This design was run with modified .lib files in place of the original ASAP7 PDK's. Gate delays, capacitances and power were changed (see the excerpt below), so these are not the results of the original ASAP7. The PDK's .lef, .gds and wire RC files are unchanged.

File: src/rtl/multicycle_controller_pkg.sv
// Shared types and encodings for the multicycle RV32I controller and its ALU decoder.
package multicycle_controller_pkg;

  typedef enum logic [3:0] {
    S_FETCH, S_DECODE, S_MEMADR, S_MEMREAD, S_MEMWB, S_MEMWRITE,
    S_EXECR, S_EXECI, S_ALUWB, S_BRANCH, S_JAL, S_JALR, S_JALR2,
    S_LUI, S_AUIPC, S_FAULT
  } state_t;

  localparam logic [6:0] OP_LOAD  = 7'b0000011;
  localparam logic [6:0] OP_STORE = 7'b0100011;
  localparam logic [6:0] OP_R     = 7'b0110011;
  localparam logic [6:0] OP_I     = 7'b0010011;
  localparam logic [6:0] OP_BR    = 7'b1100011;
  localparam logic [6:0] OP_JAL   = 7'b1101111;
  localparam logic [6:0] OP_JALR  = 7'b1100111;
  localparam logic [6:0] OP_LUI   = 7'b0110111;
  localparam logic [6:0] OP_AUIPC = 7'b0010111;

  localparam logic [1:0] SRCA_PC    = 2'b00;
  localparam logic [1:0] SRCA_OLDPC = 2'b01;
  localparam logic [1:0] SRCA_RD1   = 2'b10;

  localparam logic [1:0] SRCB_RD2  = 2'b00;
  localparam logic [1:0] SRCB_IMM  = 2'b01;
  localparam logic [1:0] SRCB_FOUR = 2'b10;

  localparam logic [1:0] RES_ALUOUT    = 2'b00;
  localparam logic [1:0] RES_MEMDATA   = 2'b01;
  localparam logic [1:0] RES_ALURESULT = 2'b10;
  localparam logic [1:0] RES_IMMEXT    = 2'b11;

  localparam logic [2:0] IMM_I = 3'b000;
  localparam logic [2:0] IMM_S = 3'b001;
  localparam logic [2:0] IMM_B = 3'b010;
  localparam logic [2:0] IMM_J = 3'b011;
  localparam logic [2:0] IMM_U = 3'b100;

  localparam logic [1:0] ALUOP_ADD   = 2'b00;
  localparam logic [1:0] ALUOP_SUB   = 2'b01;
  localparam logic [1:0] ALUOP_FUNCT = 2'b10;

  localparam logic [3:0] ALU_ADD  = 4'b0000;
  localparam logic [3:0] ALU_SUB  = 4'b0001;
  localparam logic [3:0] ALU_AND  = 4'b0010;
  localparam logic [3:0] ALU_OR   = 4'b0011;
  localparam logic [3:0] ALU_XOR  = 4'b0100;
  localparam logic [3:0] ALU_SLT  = 4'b0101;
  localparam logic [3:0] ALU_SLTU = 4'b0110;
  localparam logic [3:0] ALU_SLL  = 4'b0111;
  localparam logic [3:0] ALU_SRL  = 4'b1000;
  localparam logic [3:0] ALU_SRA  = 4'b1001;

  // Immediate format depends only on the opcode, so it is valid in every state.
  function automatic logic [2:0] imm_src_of(input logic [6:0] op);
    case (op)
      OP_STORE:         return IMM_S;
      OP_BR:            return IMM_B;
      OP_JAL:           return IMM_J;
      OP_LUI, OP_AUIPC: return IMM_U;
      default:          return IMM_I;
    endcase
  endfunction

endpackage

File: src/rtl/aluDecoder.sv
// ALU operation and data-memory access-size decode from funct fields and ALUOp.
module aluDecoder
  import multicycle_controller_pkg::*;
(
  input  logic [2:0] funct3,
  input  logic       funct7_5,
  input  logic       op5,
  input  logic [1:0] alu_op,
  output logic [3:0] ALUControl,
  output logic [2:0] DATAMEMControl
);

  always_comb begin
    ALUControl = ALU_ADD;
    case (alu_op)
      ALUOP_SUB: ALUControl = ALU_SUB;
      ALUOP_FUNCT: begin
        case (funct3)
          3'b000:  ALUControl = (op5 && funct7_5) ? ALU_SUB : ALU_ADD;
          3'b001:  ALUControl = ALU_SLL;
          3'b010:  ALUControl = ALU_SLT;
          3'b011:  ALUControl = ALU_SLTU;
          3'b100:  ALUControl = ALU_XOR;
          3'b101:  ALUControl = funct7_5 ? ALU_SRA : ALU_SRL;
          3'b110:  ALUControl = ALU_OR;
          default: ALUControl = ALU_AND;
        endcase
      end
      default: ALUControl = ALU_ADD;
    endcase
  end

  // Loads and stores carry their byte/half/word and sign variant in funct3.
  assign DATAMEMControl = funct3;

endmodule

File: src/rtl/multicycle_controller.sv
// Multicycle RV32I control FSM: sequences fetch/decode/execute/memory/writeback
// with memory wait states and an optional per-access timeout.
module multicycle_controller
  import multicycle_controller_pkg::*;
#(
  parameter int MEM_TIMEOUT = 0,
  parameter int TO_W        = 8
) (
  input  logic       clk,
  input  logic       rst,
  input  logic [6:0] op,
  input  logic [2:0] funct3,
  input  logic       funct7_5,
  input  logic       zero,
  input  logic       mem_ready,
  output logic       mem_req,
  output logic       AdrSrc,
  output logic       IRWrite,
  output logic       PCWrite,
  output logic       MemWrite,
  output logic       RegWrite,
  output logic [1:0] ResultSrc,
  output logic [1:0] ALUSrcA,
  output logic [1:0] ALUSrcB,
  output logic [3:0] ALUControl,
  output logic [2:0] ImmSrc,
  output logic [2:0] DATAMEMControl,
  output logic       illegal,
  output logic       instr_retired
);

  localparam logic [TO_W-1:0] TO_LAST = TO_W'(MEM_TIMEOUT > 0 ? MEM_TIMEOUT - 1 : 0);

  state_t          state, state_next;
  logic [TO_W-1:0] wait_cnt;
  logic [1:0]      alu_op;
  logic            mem_access;
  logic            timeout;

  assign mem_access = (state == S_FETCH) || (state == S_MEMREAD) || (state == S_MEMWRITE);
  assign timeout    = (MEM_TIMEOUT != 0) && mem_access && !mem_ready && (wait_cnt == TO_LAST);

  always_ff @(posedge clk) begin
    if (rst) begin
      state    <= S_FETCH;
      wait_cnt <= '0;
    end else begin
      state <= state_next;
      if ((state_next != state) || mem_ready || !mem_access)
        wait_cnt <= '0;
      else
        wait_cnt <= wait_cnt + TO_W'(1);
    end
  end

  always_comb begin
    state_next = state;
    case (state)
      S_FETCH:    if (mem_ready) state_next = S_DECODE;
      S_DECODE: begin
        case (op)
          OP_LOAD, OP_STORE: state_next = S_MEMADR;
          OP_R:              state_next = S_EXECR;
          OP_I:              state_next = S_EXECI;
          OP_BR:             state_next = S_BRANCH;
          OP_JAL:            state_next = S_JAL;
          OP_JALR:           state_next = S_JALR;
          OP_LUI:            state_next = S_LUI;
          OP_AUIPC:          state_next = S_AUIPC;
          default:           state_next = S_FAULT;
        endcase
      end
      S_MEMADR:   state_next = op[5] ? S_MEMWRITE : S_MEMREAD;
      S_MEMREAD:  if (mem_ready) state_next = S_MEMWB;
      S_MEMWB:    state_next = S_FETCH;
      S_MEMWRITE: if (mem_ready) state_next = S_FETCH;
      S_EXECR:    state_next = S_ALUWB;
      S_EXECI:    state_next = S_ALUWB;
      S_ALUWB:    state_next = S_FETCH;
      S_BRANCH:   state_next = S_FETCH;
      S_JAL:      state_next = S_ALUWB;
      S_JALR:     state_next = S_JALR2;
      S_JALR2:    state_next = S_ALUWB;
      S_LUI:      state_next = S_FETCH;
      S_AUIPC:    state_next = S_ALUWB;
      S_FAULT:    state_next = S_FAULT;
      default:    state_next = S_FAULT;
    endcase
    if (timeout) state_next = S_FAULT;
  end

  // Reset overrides every enable so an access in flight is abandoned cleanly.
  always_comb begin
    mem_req       = 1'b0;
    AdrSrc        = 1'b0;
    IRWrite       = 1'b0;
    PCWrite       = 1'b0;
    MemWrite      = 1'b0;
    RegWrite      = 1'b0;
    ResultSrc     = RES_ALUOUT;
    ALUSrcA       = SRCA_PC;
    ALUSrcB       = SRCB_RD2;
    alu_op        = ALUOP_ADD;
    illegal       = 1'b0;
    ImmSrc        = imm_src_of(op);
    case (state)
      S_FETCH: begin
        mem_req = 1'b1;
        if (mem_ready) begin
          IRWrite   = 1'b1;
          PCWrite   = 1'b1;
          ALUSrcB   = SRCB_FOUR;
          ResultSrc = RES_ALURESULT;
        end
      end
      S_DECODE:   begin ALUSrcA = SRCA_OLDPC; ALUSrcB = SRCB_IMM; end
      S_MEMADR:   begin ALUSrcA = SRCA_RD1;   ALUSrcB = SRCB_IMM; end
      S_MEMREAD:  begin mem_req = 1'b1; AdrSrc = 1'b1; end
      S_MEMWB:    begin ResultSrc = RES_MEMDATA; RegWrite = 1'b1; end
      S_MEMWRITE: begin mem_req = 1'b1; AdrSrc = 1'b1; MemWrite = 1'b1; end
      S_EXECR:    begin ALUSrcA = SRCA_RD1; ALUSrcB = SRCB_RD2; alu_op = ALUOP_FUNCT; end
      S_EXECI:    begin ALUSrcA = SRCA_RD1; ALUSrcB = SRCB_IMM; alu_op = ALUOP_FUNCT; end
      S_ALUWB:    begin ResultSrc = RES_ALUOUT; RegWrite = 1'b1; end
      S_BRANCH: begin
        ALUSrcA = SRCA_RD1;
        ALUSrcB = SRCB_RD2;
        alu_op  = ALUOP_SUB;
        PCWrite = zero ^ funct3[0];
      end
      S_JAL:      begin ALUSrcA = SRCA_OLDPC; ALUSrcB = SRCB_FOUR; PCWrite = 1'b1; end
      S_JALR:     begin ALUSrcA = SRCA_RD1;   ALUSrcB = SRCB_IMM; end
      S_JALR2:    begin ALUSrcA = SRCA_OLDPC; ALUSrcB = SRCB_FOUR; PCWrite = 1'b1; end
      S_LUI:      begin ResultSrc = RES_IMMEXT; RegWrite = 1'b1; end
      S_AUIPC:    begin ALUSrcA = SRCA_OLDPC; ALUSrcB = SRCB_IMM; end
      S_FAULT:    illegal = 1'b1;
      default:    illegal = 1'b1;
    endcase
    instr_retired = (state != S_FETCH) && (state_next == S_FETCH);
    if (rst) begin
      mem_req       = 1'b0;
      IRWrite       = 1'b0;
      PCWrite       = 1'b0;
      MemWrite      = 1'b0;
      RegWrite      = 1'b0;
      illegal       = 1'b0;
      instr_retired = 1'b0;
    end
  end

  aluDecoder u_alu_decoder (
    .funct3         (funct3),
    .funct7_5       (funct7_5),
    .op5            (op[5]),
    .alu_op         (alu_op),
    .ALUControl     (ALUControl),
    .DATAMEMControl (DATAMEMControl)
  );

endmodule

File: config.mk
export PLATFORM = asap7
export DESIGN_NAME = multicycle_controller
export DESIGN_NICKNAME = d
export VERILOG_FILES = /design/src/rtl/multicycle_controller_pkg.sv /design/src/rtl/aluDecoder.sv /design/src/rtl/multicycle_controller.sv
export SDC_FILE = /design/constraint.sdc
export NUM_CORES = 1
export LEC_CHECK = 0
export BUFFER_PORTS_ARGS = -buffer_cell BUFx2_ASAP7_75t_R
export CAP_MARGIN = 20
export CORE_MARGIN = 1
export CORE_UTILIZATION = 54
export CORNER = TC
export DETAILED_ROUTE_END_ITERATION = 16
export PLACE_DENSITY = 0.83
export SLEW_MARGIN = 20
export SYNTH_ARGS = -nofsm -noshare
export SYNTH_HDL_FRONTEND = slang
export SYNTH_SLANG_ARGS = --single-unit
export TC_NLDM_LIB_FILES = /design/modified/asap7sc7p5t_AO_RVT_TT_nldm_211120.lib /design/modified/asap7sc7p5t_INVBUF_RVT_TT_nldm_220122.lib /design/modified/asap7sc7p5t_OA_RVT_TT_nldm_211120.lib /design/modified/asap7sc7p5t_SIMPLE_RVT_TT_nldm_211120.lib /design/modified/asap7sc7p5t_SEQ_RVT_TT_nldm_220123.lib
File: constraint.sdc
# times in ps, capacitances in fF
create_clock -name clk -period 560 [get_ports clk]
set_clock_uncertainty 10 [all_clocks]
set_input_delay 28 -clock clk [delete_from_list [all_inputs] [get_ports clk]]
set_output_delay 28 -clock clk [all_outputs]
set_load 2 [all_outputs]
File: asap7_excerpts/config.mk
# From asap7/config.mk (excerpt)
# A value set with ?= is a default, which the design's own settings replace.
export DONT_USE_CELLS          = *x1p*_ASAP7* *xp*_ASAP7*
export DONT_USE_CELLS          += SDF* ICG*
export IO_PLACER_H             ?= M4
export IO_PLACER_V             ?= M5
export PLACE_DENSITY ?= 0.60
export MIN_ROUTING_LAYER       ?= M2
export MIN_CLK_ROUTING_LAYER   ?= M4
export MAX_ROUTING_LAYER       ?= M7
File: asap7_excerpts/tech.lef
# From asap7/lef/asap7_tech_1x_201209.lef (excerpt)
LAYER M2
  TYPE ROUTING ;
  DIRECTION HORIZONTAL ;
  WIDTH 0.018 ;
  PITCH 0.045 0.036 ;
END M2
LAYER M3
  TYPE ROUTING ;
  DIRECTION VERTICAL ;
  PITCH 0.036 ;
  WIDTH 0.018 ;
END M3
LAYER M4
  TYPE ROUTING ;
  DIRECTION HORIZONTAL ;
  PITCH 0.048 ;
  WIDTH 0.024 ;
END M4
LAYER M5
  TYPE ROUTING ;
  DIRECTION VERTICAL ;
  PITCH 0.048 ;
  WIDTH 0.024 ;
END M5
LAYER M6
  TYPE ROUTING ;
  DIRECTION HORIZONTAL ;
  PITCH 0.064 ;
  WIDTH 0.032 ;
END M6
LAYER M7
  TYPE ROUTING ;
  DIRECTION VERTICAL ;
  PITCH 0.064 ;
  WIDTH 0.032 ;
  TYPE ROUTING ;
  DIRECTION VERTICAL ;
END M7
# From asap7/lef/asap7sc7p5t_28_R_1x_220121a.lef (excerpt)
SITE asap7sc7p5t
  CLASS CORE ;
  SIZE 0.054 BY 0.270 ;
END asap7sc7p5t
File: asap7_excerpts/setRC.tcl
# From asap7/setRC.tcl (excerpt)
# kohm/um and fF/um, for estimates until the routed wires are extracted.
set_layer_rc -layer M2 -resistance 4.62311E-02 -capacitance 1.84542E-01
set_layer_rc -layer M3 -resistance 3.63251E-02 -capacitance 1.53955E-01
set_layer_rc -layer M4 -resistance 2.03083E-02 -capacitance 1.89434E-01
set_layer_rc -layer M5 -resistance 1.93005E-02 -capacitance 1.71593E-01
set_layer_rc -layer M6 -resistance 1.18619E-02 -capacitance 1.76146E-01
set_layer_rc -layer M7 -resistance 1.25311E-02 -capacitance 1.47030E-01
set_wire_rc -signal -resistance 3.23151E-02 -capacitance 1.73323E-01
set_wire_rc -clock -resistance 5.13971E-02 -capacitance 1.44549E-01
File: asap7_excerpts/modified/cells.lib
/* Modified .lib (not the original ASAP7 values) */
/* Excerpt of the modified library that the flow read. Cells: for some kinds of gate, the type with
   the most total area after synthesis of the first run. Some cells of the worst setup path after
   synthesis of the first run are included. Delay tables are given for some arcs of that path, cut
   to the rows and columns near its slews and loads. Where several tables fit an arc's edges, the
   slowest sets its delay; tables that set no delay on this path are left out. The other tables are
   samples, cut to their first index points. All files have the units and conditions of the first.
   Other cells, attributes and tables are omitted. */
/* /design/modified/asap7sc7p5t_AO_RVT_TT_nldm_211120.lib (modified) */
library (asap7sc7p5t_AO_RVT_TT_nldm_211120) {
  delay_model : table_lookup;
  capacitive_load_unit (1,ff);
  leakage_power_unit : "1pW";
  time_unit : "1ps";
  voltage_unit : "1V";
  input_threshold_pct_fall : 50;
  input_threshold_pct_rise : 50;
  nom_voltage : 0.7;
  output_threshold_pct_fall : 50;
  output_threshold_pct_rise : 50;
  slew_lower_threshold_pct_fall : 10;
  slew_lower_threshold_pct_rise : 10;
  slew_upper_threshold_pct_fall : 90;
  slew_upper_threshold_pct_rise : 90;
  lu_table_template (delay_template_7x7_x1) {
    variable_1 : input_net_transition;
    variable_2 : total_output_net_capacitance;
  }
  cell (AO32x1_ASAP7_75t_R) {
    area : 0.11664;
    leakage_power () {
      value : 63.0424;
    }
    pin (Y) {
      direction : output;
      function : "(A1 * A2 * A3) + (B1 * B2)";
      timing () {
        related_pin : "A1";
        timing_sense : positive_unate;
        timing_type : combinational;
        cell_rise (delay_template_7x7_x1) {
          index_1 ("5, 10, 20");
          index_2 ("0.72, 1.44");
          values ( \
            "28.6062, 33.3507", \
            "30.278, 35.0918", \
            "34.2442, 39.0452" \
          );
        }
      }
    }
    pin (A1) {
      direction : input;
      capacitance : 0.356703;
    }
    pin (A2) {
      direction : input;
      capacitance : 0.295979;
    }
    pin (A3) {
      direction : input;
      capacitance : 0.330382;
    }
    pin (B1) {
      direction : input;
      capacitance : 0.314566;
    }
    pin (B2) {
      direction : input;
      capacitance : 0.284804;
    }
  }
}
/* /design/modified/asap7sc7p5t_INVBUF_RVT_TT_nldm_220122.lib (modified) */
library (asap7sc7p5t_INVBUF_RVT_TT_nldm_211120) {
  lu_table_template (delay_template_7x7_x1) {
    variable_1 : input_net_transition;
    variable_2 : total_output_net_capacitance;
  }
  power_lut_template (power_template_7x7_x1) {
    variable_1 : input_transition_time;
    variable_2 : total_output_net_capacitance;
  }
  cell (BUFx2_ASAP7_75t_R) {
    area : 0.0729;
    leakage_power () {
      value : 102.319;
    }
    pin (Y) {
      direction : output;
      function : "A";
      timing () {
        related_pin : "A";
        timing_sense : positive_unate;
        timing_type : combinational;
        cell_fall (delay_template_7x7_x1) {
          index_1 ("40, 80, 160");
          index_2 ("2.88, 5.76");
          values ( \
            "51.4693, 59.6068", \
            "65.5188, 74.0752", \
            "85.0154, 94.1916" \
          );
        }
      }
      internal_power () {
        related_pin : "A";
        rise_power (power_template_7x7_x1) {
          index_1 ("5, 10, 20");
          index_2 ("1.44, 2.88, 5.76");
          values ( \
            "0.177269, 0.185746, 0.193401", \
            "0.173551, 0.181324, 0.189993", \
            "0.165812, 0.170775, 0.176341" \
          );
        }
      }
    }
    pin (A) {
      direction : input;
      capacitance : 0.411395;
    }
  }
  cell (INVx1_ASAP7_75t_R) {
    area : 0.04374;
    leakage_power () {
      value : 28.1373;
    }
    pin (Y) {
      direction : output;
      function : "!A";
      timing () {
        related_pin : "A";
        timing_sense : negative_unate;
        timing_type : combinational;
        cell_rise (delay_template_7x7_x1) {
          index_1 ("20, 40");
          index_2 ("0.72, 1.44, 2.88, 5.76");
          values ( \
            "13.564, 17.8643, 24.7626, 37.9753", \
            "18.3572, 24.2174, 33.0362, 46.7554" \
          );
        }
      }
    }
    pin (A) {
      direction : input;
      capacitance : 0.619928;
    }
  }
}
/* /design/modified/asap7sc7p5t_OA_RVT_TT_nldm_211120.lib (modified) */
library (asap7sc7p5t_OA_RVT_TT_nldm_211120) {
  lu_table_template (delay_template_7x7_x1) {
    variable_1 : input_net_transition;
    variable_2 : total_output_net_capacitance;
  }
  cell (OA211x2_ASAP7_75t_R) {
    area : 0.11664;
    leakage_power () {
      value : 112.497;
    }
    pin (Y) {
      direction : output;
      function : "(A1 * B * C) + (A2 * B * C)";
    }
    pin (A1) {
      direction : input;
      capacitance : 0.502735;
    }
    pin (A2) {
      direction : input;
      capacitance : 0.532415;
    }
    pin (B) {
      direction : input;
      capacitance : 0.405626;
    }
    pin (C) {
      direction : input;
      capacitance : 0.416588;
    }
  }
  cell (OA21x2_ASAP7_75t_R) {
    area : 0.10206;
    pin (Y) {
      direction : output;
      function : "(A1 * B) + (A2 * B)";
      timing () {
        related_pin : "B";
        timing_sense : positive_unate;
        timing_type : combinational;
        when : "(A1 * !A2)";
        cell_rise (delay_template_7x7_x1) {
          index_1 ("5, 10, 20");
          index_2 ("1.44, 2.88, 5.76");
          values ( \
            "32.6892, 38.2058, 47.7745", \
            "34.4154, 39.9294, 49.5189", \
            "37.8486, 43.3537, 52.9259" \
          );
        }
      }
    }
    pin (A1) {
      direction : input;
      capacitance : 0.571325;
    }
    pin (A2) {
      direction : input;
      capacitance : 0.602438;
    }
    pin (B) {
      direction : input;
      capacitance : 0.589834;
    }
  }
  cell (OA33x2_ASAP7_75t_R) {
    area : 0.1458;
    pin (Y) {
      direction : output;
      function : "(A1 * B1) + (A1 * B2) + (A1 * B3) + (A2 * B1) + (A2 * B2) + (A2 * B3) + (A3 * B1) + (A3 * B2) + (A3 * B3)";
      timing () {
        related_pin : "A3";
        timing_sense : positive_unate;
        timing_type : combinational;
        when : "(!A1 * !A2 * B1 * !B2 * !B3)";
        cell_rise (delay_template_7x7_x1) {
          index_1 ("10, 20");
          index_2 ("1.44, 2.88, 5.76");
          values ( \
            "39.2343, 44.9864, 54.8172", \
            "42.7859, 48.5313, 58.3531" \
          );
        }
      }
    }
    pin (A1) {
      direction : input;
      capacitance : 0.531226;
    }
    pin (A2) {
      direction : input;
      capacitance : 0.500405;
    }
    pin (A3) {
      direction : input;
      capacitance : 0.566954;
    }
    pin (B1) {
      direction : input;
      capacitance : 0.565328;
    }
    pin (B2) {
      direction : input;
      capacitance : 0.545361;
    }
    pin (B3) {
      direction : input;
      capacitance : 0.60262;
    }
  }
}
/* /design/modified/asap7sc7p5t_SIMPLE_RVT_TT_nldm_211120.lib (modified) */
library (asap7sc7p5t_SIMPLE_RVT_TT_nldm_211120) {
  lu_table_template (delay_template_7x7_x1) {
    variable_1 : input_net_transition;
    variable_2 : total_output_net_capacitance;
  }
  power_lut_template (power_template_7x7_x1) {
    variable_1 : input_transition_time;
    variable_2 : total_output_net_capacitance;
  }
  cell (AND2x2_ASAP7_75t_R) {
    area : 0.08748;
    leakage_power () {
      value : 100.357;
    }
    pin (Y) {
      direction : output;
      function : "(A * B)";
      internal_power () {
        related_pin : "B";
        rise_power (power_template_7x7_x1) {
          index_1 ("5, 10");
          index_2 ("1.44, 2.88, 5.76");
          values ( \
            "0.215369, 0.22512, 0.235103", \
            "0.211209, 0.220853, 0.231065" \
          );
        }
      }
    }
    pin (A) {
      direction : input;
      capacitance : 0.497826;
    }
    pin (B) {
      direction : input;
      capacitance : 0.542112;
    }
  }
  cell (AND4x2_ASAP7_75t_R) {
    area : 0.11664;
    pin (Y) {
      direction : output;
      function : "(A * B * C * D)";
      timing () {
        related_pin : "A";
        timing_sense : positive_unate;
        timing_type : combinational;
        cell_rise (delay_template_7x7_x1) {
          index_1 ("10, 20, 40");
          index_2 ("1.44, 2.88, 5.76");
          values ( \
            "60.4766, 68.9952, 82.7288", \
            "65.0511, 73.5477, 87.2663", \
            "75.5844, 84.0045, 97.6875" \
          );
        }
      }
    }
    pin (A) {
      direction : input;
      capacitance : 0.611925;
    }
    pin (B) {
      direction : input;
      capacitance : 0.56769;
    }
    pin (C) {
      direction : input;
      capacitance : 0.565143;
    }
    pin (D) {
      direction : input;
      capacitance : 0.58279;
    }
  }
  cell (NAND2x1_ASAP7_75t_R) {
    area : 0.08748;
    leakage_power () {
      value : 69.339;
    }
    pin (Y) {
      direction : output;
      function : "(!A) + (!B)";
      timing () {
        related_pin : "A";
        timing_sense : negative_unate;
        timing_type : combinational;
        cell_rise (delay_template_7x7_x1) {
          index_1 ("5, 10");
          index_2 ("0.72, 1.44");
          values ( \
            "17.8486, 22.947", \
            "20.7991, 26.0649" \
          );
        }
      }
    }
    pin (A) {
      direction : input;
      capacitance : 0.980281;
    }
    pin (B) {
      direction : input;
      capacitance : 0.980428;
    }
  }
  cell (NOR2x1_ASAP7_75t_R) {
    area : 0.08748;
    leakage_power () {
      value : 54.9821;
    }
    pin (Y) {
      direction : output;
      function : "(!A * !B)";
      timing () {
        related_pin : "A";
        timing_sense : negative_unate;
        timing_type : combinational;
        cell_rise (delay_template_7x7_x1) {
          index_1 ("5, 10, 20");
          index_2 ("0.72, 1.44, 2.88");
          values ( \
            "11.7751, 15.3347, 22.3472", \
            "13.6828, 17.2705, 24.3194", \
            "16.7116, 20.7038, 27.7905" \
          );
        }
      }
    }
    pin (A) {
      direction : input;
      capacitance : 0.931265;
    }
    pin (B) {
      direction : input;
      capacitance : 0.945977;
    }
  }
  cell (OR3x1_ASAP7_75t_R) {
    area : 0.08748;
    leakage_power () {
      value : 42.4782;
    }
    pin (Y) {
      direction : output;
      function : "(A) + (B) + (C)";
      timing () {
        related_pin : "A";
        timing_sense : positive_unate;
        timing_type : combinational;
        cell_rise (delay_template_7x7_x1) {
          index_1 ("5, 10");
          index_2 ("0.72, 1.44");
          values ( \
            "22.4849, 27.6568", \
            "25.3169, 30.479" \
          );
        }
      }
    }
    pin (A) {
      direction : input;
      capacitance : 0.567849;
    }
    pin (B) {
      direction : input;
      capacitance : 0.53094;
    }
    pin (C) {
      direction : input;
      capacitance : 0.531214;
    }
  }
  cell (XNOR2x2_ASAP7_75t_R) {
    area : 0.16038;
    leakage_power () {
      value : 115.903;
    }
    pin (Y) {
      direction : output;
      function : "(A * B) + (!A * !B)";
      timing () {
        related_pin : "A";
        timing_sense : positive_unate;
        timing_type : combinational;
        when : "B";
        cell_rise (delay_template_7x7_x1) {
          index_1 ("5, 10");
          index_2 ("1.44, 2.88, 5.76");
          values ( \
            "22.3441, 26.115, 32.5908", \
            "23.5222, 27.2926, 33.7697" \
          );
        }
      }
    }
    pin (A) {
      direction : input;
      capacitance : 0.729491;
    }
    pin (B) {
      direction : input;
      capacitance : 0.705261;
    }
  }
}
/* /design/modified/asap7sc7p5t_SEQ_RVT_TT_nldm_220123.lib (modified) */
library (asap7sc7p5t_SEQ_RVT_TT_nldm_220123) {
  lu_table_template (delay_template_7x7) {
    variable_1 : input_net_transition;
    variable_2 : total_output_net_capacitance;
  }
  power_lut_template (passive_power_template_7x1) {
    variable_1 : input_transition_time;
  }
  cell (DFFHQNx1_ASAP7_75t_R) {
    area : 0.2916;
    leakage_power () {
      value : 87.3001;
    }
    pin (QN) {
      direction : output;
      function : "IQN";
      timing () {
        related_pin : "CLK";
        timing_sense : non_unate;
        timing_type : rising_edge;
        cell_fall (delay_template_7x7) {
          index_1 ("5, 10, 20");
          index_2 ("1.44, 2.88");
          values ( \
            "91.1324, 106.101", \
            "94.2597, 109.23", \
            "100.151, 115.118" \
          );
        }
      }
    }
    pin (CLK) {
      direction : input;
      capacitance : 0.498473;
      internal_power () {
        when : "(!D * !QN)";
        fall_power (passive_power_template_7x1) {
          index_1 ("5, 10");
          values ( \
            "0.579575, 0.576109" \
          );
        }
      }
    }
    pin (D) {
      direction : input;
      capacitance : 0.586763;
    }
    ff (IQN,IQNN) {
      clocked_on : "CLK";
      next_state : "!D";
    }
  }
}
(results with the modified .lib)
# Word level (Yosys, flattened, before mapping)
# Index checks and enable logic that the tools add are counted.
[op_classes]
muxes = 31
div = 0
mul = 0
magnitude_cmp = 0
reduce_logical = 18
n_addsub = 0
shifts = 0
n_bitwise = 1
n_eq_ne = 32
[op_table]
columns = ["operator", "n"]
rows = [
  ["$pmux W4 S9", 1],
  ["$eq A4 B4 Y1 const B", 8],
  ["$pmux W4 S8", 1],
  ["$pmux W4 S7", 1],
  ["$eq A7 B6 Y1 const B", 3],
  ["$eq A7 B7 Y1 const B", 3],
  ["$eq A4 B3 Y1 const B", 4],
  ["$mux W1", 16],
  ["$reduce_or A5 Y1", 3],
  ["$eq A7 B5 Y1 const B", 2],
  ["$mux W4", 3],
  ["$pmux W2 S3", 2],
  ["$pmux W3 S4", 1],
  ["$reduce_or A2 Y1", 5],
  ["$eq A3 B3 Y1 const B", 3],
  ["$eq A4 B2 Y1 const B", 2],
  ["$logic_not A4 Y1", 2],
  ["$pmux W2 S2", 2],
  ["$pmux W4 S2", 1],
  ["$reduce_or A4 Y1", 2],
  ["$eq A7 B2 Y1 const B", 1],
  ["$eq A3 B2 Y1 const B", 2],
  ["$reduce_or A3 Y1", 2],
  ["$eq A4 B1 Y1 const B", 1],
  ["other kinds (10)", 11],
]
[word_totals]
latch_bits = 0
inputBits = 15
mem_bits_ro = 0
ram_bits = 0
ff_bits = 4
n_memories = 0

# Depth between registers and ports, before layout
# Gate-level depths: netlist of the first run.
[logic_depth]
word_depth = 7
depth_mapped = 6
depth_no_buf = 5

# Cells and area by module
# A second synthesis of the first run with hierarchy kept.
[unflattened]
cells_unflattened = 130
hier_area_um2 = 13.516
[modules_own_cells]
columns = ["mod", "area_per_inst_um2", "instances", "cells_per_inst", "seq_area_each_um2"]
rows = [
  ["multicycle_controller", 11.620, 1, 107, 1.166],
  ["aluDecoder", 1.895, 1, 23, 0.000],
]

# Worst setup path before layout of the first run
# Ideal clock, no wire load.
[synth_path]
path_kind = "register to output"
from = "reg state[3]"
to = "out instr_retired"
arrival_ps = 377.5
t_required_ps = 522.0
path_buffers = 1
slack_ps = 144.5
path_stages_with_launch = 7
path_cell_list = "DFFHQNx1 BUFx2 INVx1 OA22x2 OA33x2 OA21x2 AND4x2"
[synth_between]
elab_chain_cells = 6
elab_cells_between_ends = 26
classes_between = "eq/ne (15); mux (5); reduce/logical (6)"
[synth_lines]
columns = ["element", "line", "rtl"]
rows = [
  ["from (decl)", "multicycle_controller.sv:34", "state_t state, state_next;"],
  ["from (signal assigned)", "multicycle_controller.sv:48", "state <= state_next;"],
  ["$eq A4 B3 Y1 / $eq A4 B4 Y1 (equally long branches)", "multicycle_controller.sv:58", "case (state)"],
  ["$reduce_or A5 Y1 (no source line) / $reduce_or A4 Y1 (equally long branches)", "--", ""],
  ["$pmux W4 S9", "multicycle_controller.sv:58", ""],
  ["$logic_not A4 Y1", "multicycle_controller.sv:138", "instr_retired = (state != S_FETCH) && (state_next == S_FETCH);"],
  ["$logic_and A1 B1 Y1 (*)", "multicycle_controller.sv:138", ""],
  ["$mux W1 (*)", "multicycle_controller.sv:139", "if (rst) begin"],
  ["to (decl)", "multicycle_controller.sv:29", "output logic instr_retired"],
]
# Mark *: on every way between the ends. The rest lies on a longest branch, timed or not.

# Worst setup path in the final report of the first run
# Same ends and word-level chain as after synthesis.

# Cells and area after synthesis of the first run, for the excerpt's cell types
[synth_cell_usage]
columns = ["cell_type", "n", "area_um2"]
rows = [
  ["DFFHQNx1", 4, 1.166],
  ["BUFx2", 15, 1.094],
  ["AND2x2", 11, 0.962],
  ["OA211x2", 8, 0.933],
  ["NAND2x1", 10, 0.875],
  ["OA21x2", 7, 0.714],
  ["NOR2x1", 8, 0.700],
  ["INVx1", 14, 0.612],
  ["AO32x1", 5, 0.583],
  ["OR3x1", 6, 0.525],
  ["XNOR2x2", 2, 0.321],
  ["OA33x2", 1, 0.146],
  ["AND4x2", 1, 0.117],
  ["types not in the excerpt (17)", 40, 4.491],
  ["total", 132, 13.239],
]

# Cell delays on the worst setup path before layout of the first run
# Ideal clock, no wire load.
[synth_launch]
path_kind = "register to output"
launch_clock_arrival_ps = 0.0
[synth_path_arcs]
columns = ["cell_type", "arc", "edge_in_out", "in_slew_ps", "fanout", "load_fF", "cell_delay_ps"]
rows = [
  ["DFFHQNx1", "CLK to QN", "rise to fall", 0.0, 4, 2.43, 98.3],
  ["BUFx2", "A to Y", "fall to fall", 57.3, 10, 5.19, 64.2],
  ["INVx1", "A to Y", "fall to rise", 35.7, 6, 2.86, 31.1],
  ["OA22x2", "B1 to Y", "rise to rise", 38.2, 1, 0.57, 41.6],
  ["OA33x2", "A3 to Y", "rise to rise", 15.5, 1, 0.59, 37.8],
  ["OA21x2", "B to Y", "rise to rise", 14.6, 2, 1.56, 36.4],
  ["AND4x2", "A to Y", "rise to rise", 19.3, 1, 2.00, 68.0],
]
[synth_path_end]
arrival_ps = 377.5
t_required_ps = 522.0
slack_ps = 144.5

(results with the modified .lib)
==> metrics.txt, run 1 <==
status finished, final reports clean; width of the die ~7.0 um; Largest Register state; first-pass iteration count of the detailed router 3; fillcell total approximately 150; Yosys cell types 30; vias in the first global route 1,276; die height 6.951 um; initial DRC count 47; R2R Path Start state[0]; Final Hold Fails 0; most common flop cell mapped by yosys DFFHQNx1; Inserted Diodes 0; Ports 39; drt drc 0; Critical Path AT slightly below 500 ps; H-Tree Depth 1; CTS root buf BUFx2; Syn Nets 147; Area contributors post-synth DFFHQNx1, BUFx2, AND2x2; IO Port Bufs 38; Yosys top cell area share 8.811%; number of CTS-inserted buffers 3; biggest regs state x4; WL final ~300 um; post-DR wirelength/cell approximately 1.5 um; FF-to-FF path depth 6; DR WL M3 144 um; r2r setup slk 96 ps; PostCTS Resize Cnt 0; clk buf depth 2; GRT overflow 0; maximum clock frequency about 1.9 GHz; kind of end point of the critical path output port; Final #Nets 179; via count 1,333; transition time of the tightest slew-check pin 133.3 ps; Yosys top cell by area DFFHQNx1; Tcrit/Tclk final a little over nine tenths; Core ar. approximately 24 sq um; synthesis-stage register bit count 4; startpoint types register; GRT Util Overall approximately 7.6%; first-pass GRT wire length slightly above 500 um; hold endpoint state[2]; sequential share of the synthesized area 8.811%; synthesized instance count between 100 and 150; CP Class register to output port; WL M2 106 um; HP Start rst; clk sinks 4; CTS tree done; Rel. slew slack between 50% and 60%; post-route ant nets 0; required time worst endpoint ~520 ps; leakage between 0.009 and 0.01 uW; hpwl dp ~250 um; row count 18; die area approximately 48 sq um; unrepaired setup endpoints after global routing no; max FFs per register 4; clock slew at reported path FFs around 15 ps; WHS roughly 20 ps; M4 WL between 30 and 40 um; Vias/cell between 6 and 7; YS warnings 1; worst hold path class input pin to register; ratio of cells with drive above 1 in the final layout between 50 and 60%; commonest cells in the netlist BUFx2, INVx1, AND2x2; ys async rst share 0%; initial core utilization a little under three fifths; final setup TNS 0 ps; synthesized area approximately 13 sq um; Hold Path Cell Cnt 3; max-cap viol count 0; Setup violations, final 0; worst vdd ir about 3400 uV; Period minus WS final around 530 ps; Clock Latency Late Sink 53 ps; CP Max Fanout 9; most frequent cell after synthesis BUFx2; largest net degree at the start of global routing 19; Pwr per Cell Area about 9500 nW/um^2; Syn Area/Cell ~0.10 sq um; synthesis-to-finish area growth 23.90%; Slew Viols, Final 0; R2R Path End state[0]; Placer Congestion between 0.4 and 0.5
[power breakdown]
group | leakage [uW] | total [uW] | switching (uW) | internal, uW
registers | 0.000340 | 21.5 | 6.59 | 14.9
logic | 0.00932 | 125 | 55.8 | 69.6
clock network | 0.000153 | 8.56 | 3.11 | 5.44
[layout make-up]
type | instances | area [sq um] | share of cell area, %
Clock buffer | 3 | 0.2187 | 1.333
Inverter | 15 | 0.6707 | 4.089
Multi-Input combinational cell | 95 | 9.929 | 60.53
Sequential cell | 4 | 1.166 | 7.111
Tap cell | 36 | 1.050 | 6.400
Timing Repair Buffer | 45 | 3.368 | 20.53
[worst max path at each step]
stage	from	end	slack, ps	depth (start not counted)
CTS	state[3]	instr_retired	30	6
finish	state[3]	instr_retired	28	6
detailed placement	state[3]	instr_retired	92	6
global placement	state[3]	instr_retired	94	6
floorplan	state[3]	instr_retired	145	6
global route	state[3]	instr_retired	12	6
[worst max-delay path: stages, from the launching register on]
cell      delay [ps]
DFFHQNx1         137
NAND2x1           58
OR3x2             59
OA33x2            47
OA21x2            38
AND4x2            62
BUFx2             38
[layout by cell type (no fill, tap or decap), types with 2 or more instances in the layout]
cell type / n
BUFx2: 42
INVx1: 14
AND2x2: 11
AND3x1: 10
NAND2x1: 10
NOR2x1: 8
OA211x2: 8
OA21x2: 7
OR3x1: 6
BUFx3: 6
AO32x1: 5
AO21x1: 5
OAI21x1: 4
AND4x1: 4
DFFHQNx1: 4
OA22x2: 3
XNOR2x2: 2
XOR2x2: 2
[kinds of logic after synthesis]
group / synth area share (%)
and+or+nand+nor: 40.97
AOI/OAI and AO/OA: 29.19
buffers and inverters: 16.19
xor gates and xnor gates: 4.846
DFF: 8.811
[what timing repair did]
item / 4_1_cts / 5_1_grt
setup buffers: 0 / 0
hold endpoints to repair: 3 / 0
hold buffers: 1 / 0
[layer usage]
layer	share of wire, %	track usage [%]	up-vias
M7	0	0	-
M6	0	0	0
M5	5.0	2.609	0
M4	11	1.871	19
M3	48	15.46	98
M2	35	17.11	694
M1	-	-	522
[through the flow]
stage          worst slack [ps]  total power [uW]  utilization, %  cells  instance area (sq um)
6_report                  27.63             155.6           68.68    198                  16.40
2_1_floorplan             144.5             124.9               -    132                  13.24
3_5_place_dp              92.01             147.0           67.46    194                  16.11
5_1_grt                   12.43             162.0           68.68    198                  16.40
4_1_cts                   30.01             155.6           68.68    198                  16.40
3_3_place_gp              93.75             145.5           67.46    194                  16.11
(Power assumes the default switching activity.)
==> inputs of run 2 (changes only) <==
CORE_UTILIZATION = 46   (was 54)
PLACE_DENSITY = 0.75   (was 0.83)
clock period = 449 ps   (was 560 ps; I/O delays follow)
(results with the modified .lib)
==> metrics.txt, run 2 (same netlist as run 1, synthesis figures left out) <==
transition time of the tightest slew-check pin 98.65 ps (-34.65 ps); number of CTS-inserted buffers 3 (unchanged); Core Util, Final 70.73% (+2.0 points); H-Tree Depth 1 (unchanged); CP Class register to output port; worst vdd ir 5341 uV (+57%); Clock Latency Late Sink 54 ps (about the same); worst hold path class input pin to register; most frequent cells in the layout BUFx2, BUFx3, INVx1; Slew Viols, Final 0 (unchanged); synthesis-to-finish area growth 45.04%; CP Max Fanout 6 (-3); Placer Congestion 0.4881 (-0.41%); Inserted Diodes 0 (unchanged); Finished Layout Cells 220 (+11%); die height 7.364 um (+5.9%); maximum clock frequency 2.027 GHz; Ports 39 (unchanged); Vias/cell 6.355 (-5.6%); design area 19.20 sq um (+17%); Setup violations, final 6 (+6); FF+latch area 1.166 sq um (unchanged); initial core utilization 48.77% (-6.7 points); via count 1,398 (+4.9%); Power, Total 250.7 uW (+61%); IO Port Bufs 38 (unchanged); post-DR wirelength/cell 1.545 um (+2.3%); leakage 0.01396 uW (+42%); Final #Nets 199 (+11%); row count 19 (+1); die area 54.23 sq um (+12%); biggest regs state x4; Largest Register state; commonest non-fill, non-tap cell in the layout BUFx2; Pwr per Cell Area 13,060 nW/um^2 (+38%); final setup TNS -121.6 ps (-121.6 ps); multi-input logic area 10.22 sq um (+2.9%); first-pass iteration count of the detailed router 2 (-1); CTS tree done; Core ar. 27.15 sq um (+14%); required time worst endpoint 417 ps (-105 ps); area post-placement 16.34 sq um (+1.4%); unrepaired setup endpoints after global routing yes; Tcrit/Tclk final 109.8%; Period minus WS final around 490 ps; GRT overflow 0 (unchanged); vias in the first global route 1,309 (+2.6%); Rel. slew slack 69.17% (+11 points); first-pass GRT wire length 511 um (-0.78%); post-route ant nets 0 (unchanged); kind of end point of the critical path output port; Final Hold Fails 0 (unchanged); clk sinks 4 (unchanged); clk buf depth 2 (unchanged); max FFs per register 4 (unchanged); drt drc 0 (unchanged); dpl cells 198 (+2.1%); fillcell total 147 (-3.9%); initial DRC count 43 (-8.5%); Critical Path AT 461 ps (-34 ps); WL final 340 um (+14%); max-cap viol count 0 (unchanged); CTS root buf BUFx2; failing checks negative setup slack; Worst Slack Setup Final -44.22 ps (-71.85 ps); GRT Util Overall 7.132% (-0.50 points); clock slew at reported path FFs 15 ps (about the same); startpoint types register; hpwl dp 242.8 um (-3.0%); status complete, but fails checks; largest net degree at the start of global routing 19 (unchanged); width of the die 7.364 um (+5.9%); ratio of cells with drive above 1 in the final layout 62.09% (+7.1 points)
-- run 2: worst max-delay path, cell delays in order (launching register included) --
cell and delay, ps:
DFFHQNx1 126, BUFx3 67, AND2x4 49, NOR2x1 17
OA211x2 47, AND4x2 67, BUFx6f 32
-- run 2: per-layer routing --
metal | track usage (%) | wire length [um]
M7 | 0 | 0
M2 | 15.06 | 113
M3 | 14.96 | 174
M6 | 0 | 0
M4 | 2.576 | 39
M5 | 1.811 | 13
-- run 2: timing repair --
action,CTS,global route
pin swaps,6,7
setup buffers,8,10
hold buffers,1,0
hold endpoints to repair,3,0
resized for setup,11,18
endpoints found under the setup margin,5,6
-- run 2: final cells by class --
type	instances	share of cell area [%]
well taps	38	5.771
clock buffers	3	1.139
multi-input cells	95	53.23
inverters	15	3.796
flip-flops and latches	4	6.074
repair buffers	65	29.99
-- run 2: where the power goes --
part | total [uW] | switching (uW) | internal [uW]
logic | 216 | 86.2 | 130
registers | 23.7 | 5.12 | 18.6
clock network | 10.7 | 3.92 | 6.78
-- run 2: path summary, 6_finish.rpt --
kind                 start            end  slack [ps]  cells after the start
setup / recovery  state[0]  instr_retired         -44                      6
hold / removal         rst       state[1]          12                      3
setup reg to reg  state[0]       state[0]           1                      7
hold reg to reg   state[1]       state[1]         176                      4
-- run 2: stage by stage --
| step | setup slack [ps] | hold slack [ps] |
|---|---|---|
| finish | -44.22 | 12.21 |
| global route | -55.55 | 15.86 |
| CTS | -29.81 | 12.85 |
| detailed placement | 10.13 | 49.72 |
| global placement | 13.70 | 48.36 |
| floorplan | 39.05 | 46.39 |
==> inputs of run 3 (changes only) <==
PLACE_DENSITY = 0.88   (was 0.75)
(results with the modified .lib)
==> metrics.txt, run 3 (same netlist as run 1, synthesis figures left out) <==
status complete, but fails checks; failing checks negative setup slack; Final #Nets 194 (-2.5%); vias in the first global route 1,328 (+1.5%); IO Port Bufs 38 (unchanged); Critical Path AT 447 ps (-13 ps); GRT overflow 0 (unchanged); Period minus WS final 479.8 ps (-13.41 ps); required time worst endpoint 417 ps (about the same); Worst Slack Setup Final -30.81 ps (+13.41 ps); row count 19 (unchanged); Setup violations, final 4 (-2); GRT Util Overall 8.169% (+1.0 points); width of the die 7.364 um (unchanged); Final Hold Fails 0 (unchanged); Clock Latency Late Sink 54 ps (about the same); H-Tree Depth 1 (unchanged); post-DR wirelength/cell 1.572 um (+1.7%); initial DRC count 26 (-40%); Rel. slew slack 78.85% (+9.7 points); r2r setup slk 47 ps (+46 ps); drt drc 0 (unchanged); CP Max Fanout 4 (-2); CTS root buf BUFx2; kind of end point of the critical path output port; biggest regs state x4; Largest Register state; maximum clock frequency 2.084 GHz (+2.8%); CP Class register to output port; Critical Path Start state[3]; WHS 12.99 ps (+0.7812 ps); Tcrit/Tclk final 106.9% (-3.0 points); post-route ant nets 0 (unchanged); unrepaired setup endpoints after global routing yes; Core ar. 27.15 sq um (unchanged); clock slew at reported path FFs 16 ps (about the same); clk buf depth 2 (unchanged); Pwr per Cell Area 12,730 nW/um^2 (-2.5%); commonest non-fill, non-tap cell in the layout BUFx2; first-pass GRT wire length 564 um (+10%); hpwl dp 266.4 um (+9.7%); worst hold path class input pin to register; R2R Path Start state[3]; number of CTS-inserted buffers 3 (unchanged); max-cap viol count 0 (unchanged); Inserted Diodes 0 (unchanged); Ports 39 (unchanged); ratio of cells with drive above 1 in the final layout 60.45% (-1.6 points); Power, Total 235.9 uW (-5.9%); clk sinks 4 (unchanged); Vias/cell 6.353 (about the same); leakage 0.01290 uW (-7.6%); HP Start rst; Slew Viols, Final 0 (unchanged); most frequent cells in the layout BUFx2, BUFx3, INVx1; WL final 338 um (-0.59%); synthesis-to-finish area growth 39.97%; final setup TNS -35.79 ps (+85.83 ps); CTS tree done; largest net degree at the start of global routing 11 (-8); transition time of the tightest slew-check pin 67.69 ps (-30.96 ps); Placer Congestion 0.4882 (about the same); die area 54.23 sq um (unchanged); die height 7.364 um (unchanged); worst vdd ir 5519 uV (+3.3%); startpoint types register; initial core utilization 48.77% (unchanged); via count 1,366 (-2.3%); max FFs per register 4 (unchanged); first-pass iteration count of the detailed router 3 (+1)
==> run 3: cell type report <==
cell class / count / area (sq um)
Clock buffer: 3 / 0.2187
Fill cell: 130 / 8.617
Inverter: 15 / 0.6998
Multi-Input combinational cell: 95 / 10.25
Sequential cell: 4 / 1.166
Tap cell: 38 / 1.108
Timing Repair Buffer: 60 / 5.088
==> run 3: path summary, 6_finish.rpt <==
check / endpoint / depth (start not counted)
hold / removal: state[2] / 3
hold reg to reg: state[3] / 3
setup / recovery: instr_retired / 6
setup reg to reg: state[0] / 6
==> run 3: where the power goes <==
group          leakage (uW)  switching (uW)  internal [uW]
Combinational        0.0124            84.7            118
Sequential         0.000340            3.63           18.6
Clock              0.000153            4.07           6.79
Total                0.0129            92.4            143
==> run 3: metrics by stage <==
step	setup slack [ps]	std cells	area (sq um)	util [%]
after floorplan	39.05	132	13.24	-
final	-30.81	215	18.53	68.26
after global routing	-40.71	215	18.53	68.26
after detailed placement	9.768	198	16.40	60.42
after global placement	21.25	198	16.40	60.42
after CTS	-26.78	213	18.24	67.19
==> run 3: worst max-delay path: stages, from the launching register on <==
cell and delay, ps:
DFFHQNx1 112, AND2x2 70, OA211x2 61, NOR2x1 17, OA22x2 37, AND4x2 63, BUFx6f 33
==> run 3: what timing repair did <==
item | 4_1_cts | 5_1_grt
resized for setup | 14 | 3
setup buffers | 11 | 2
hold buffers | 1 | 0
pin swaps | 8 | 2
setup endpoints to repair | 5 | 8
hold endpoints to repair | 3 | 0
==> run 3: per-layer routing <==
layer	track usage [%]	wire length [um]	vias to the layer above
M1	-	-	552
M7	0	0	-
M6	0	0	0
M5	3.539	20	0
M4	2.254	41	20
M3	18.19	172	94
M2	15.37	104	700
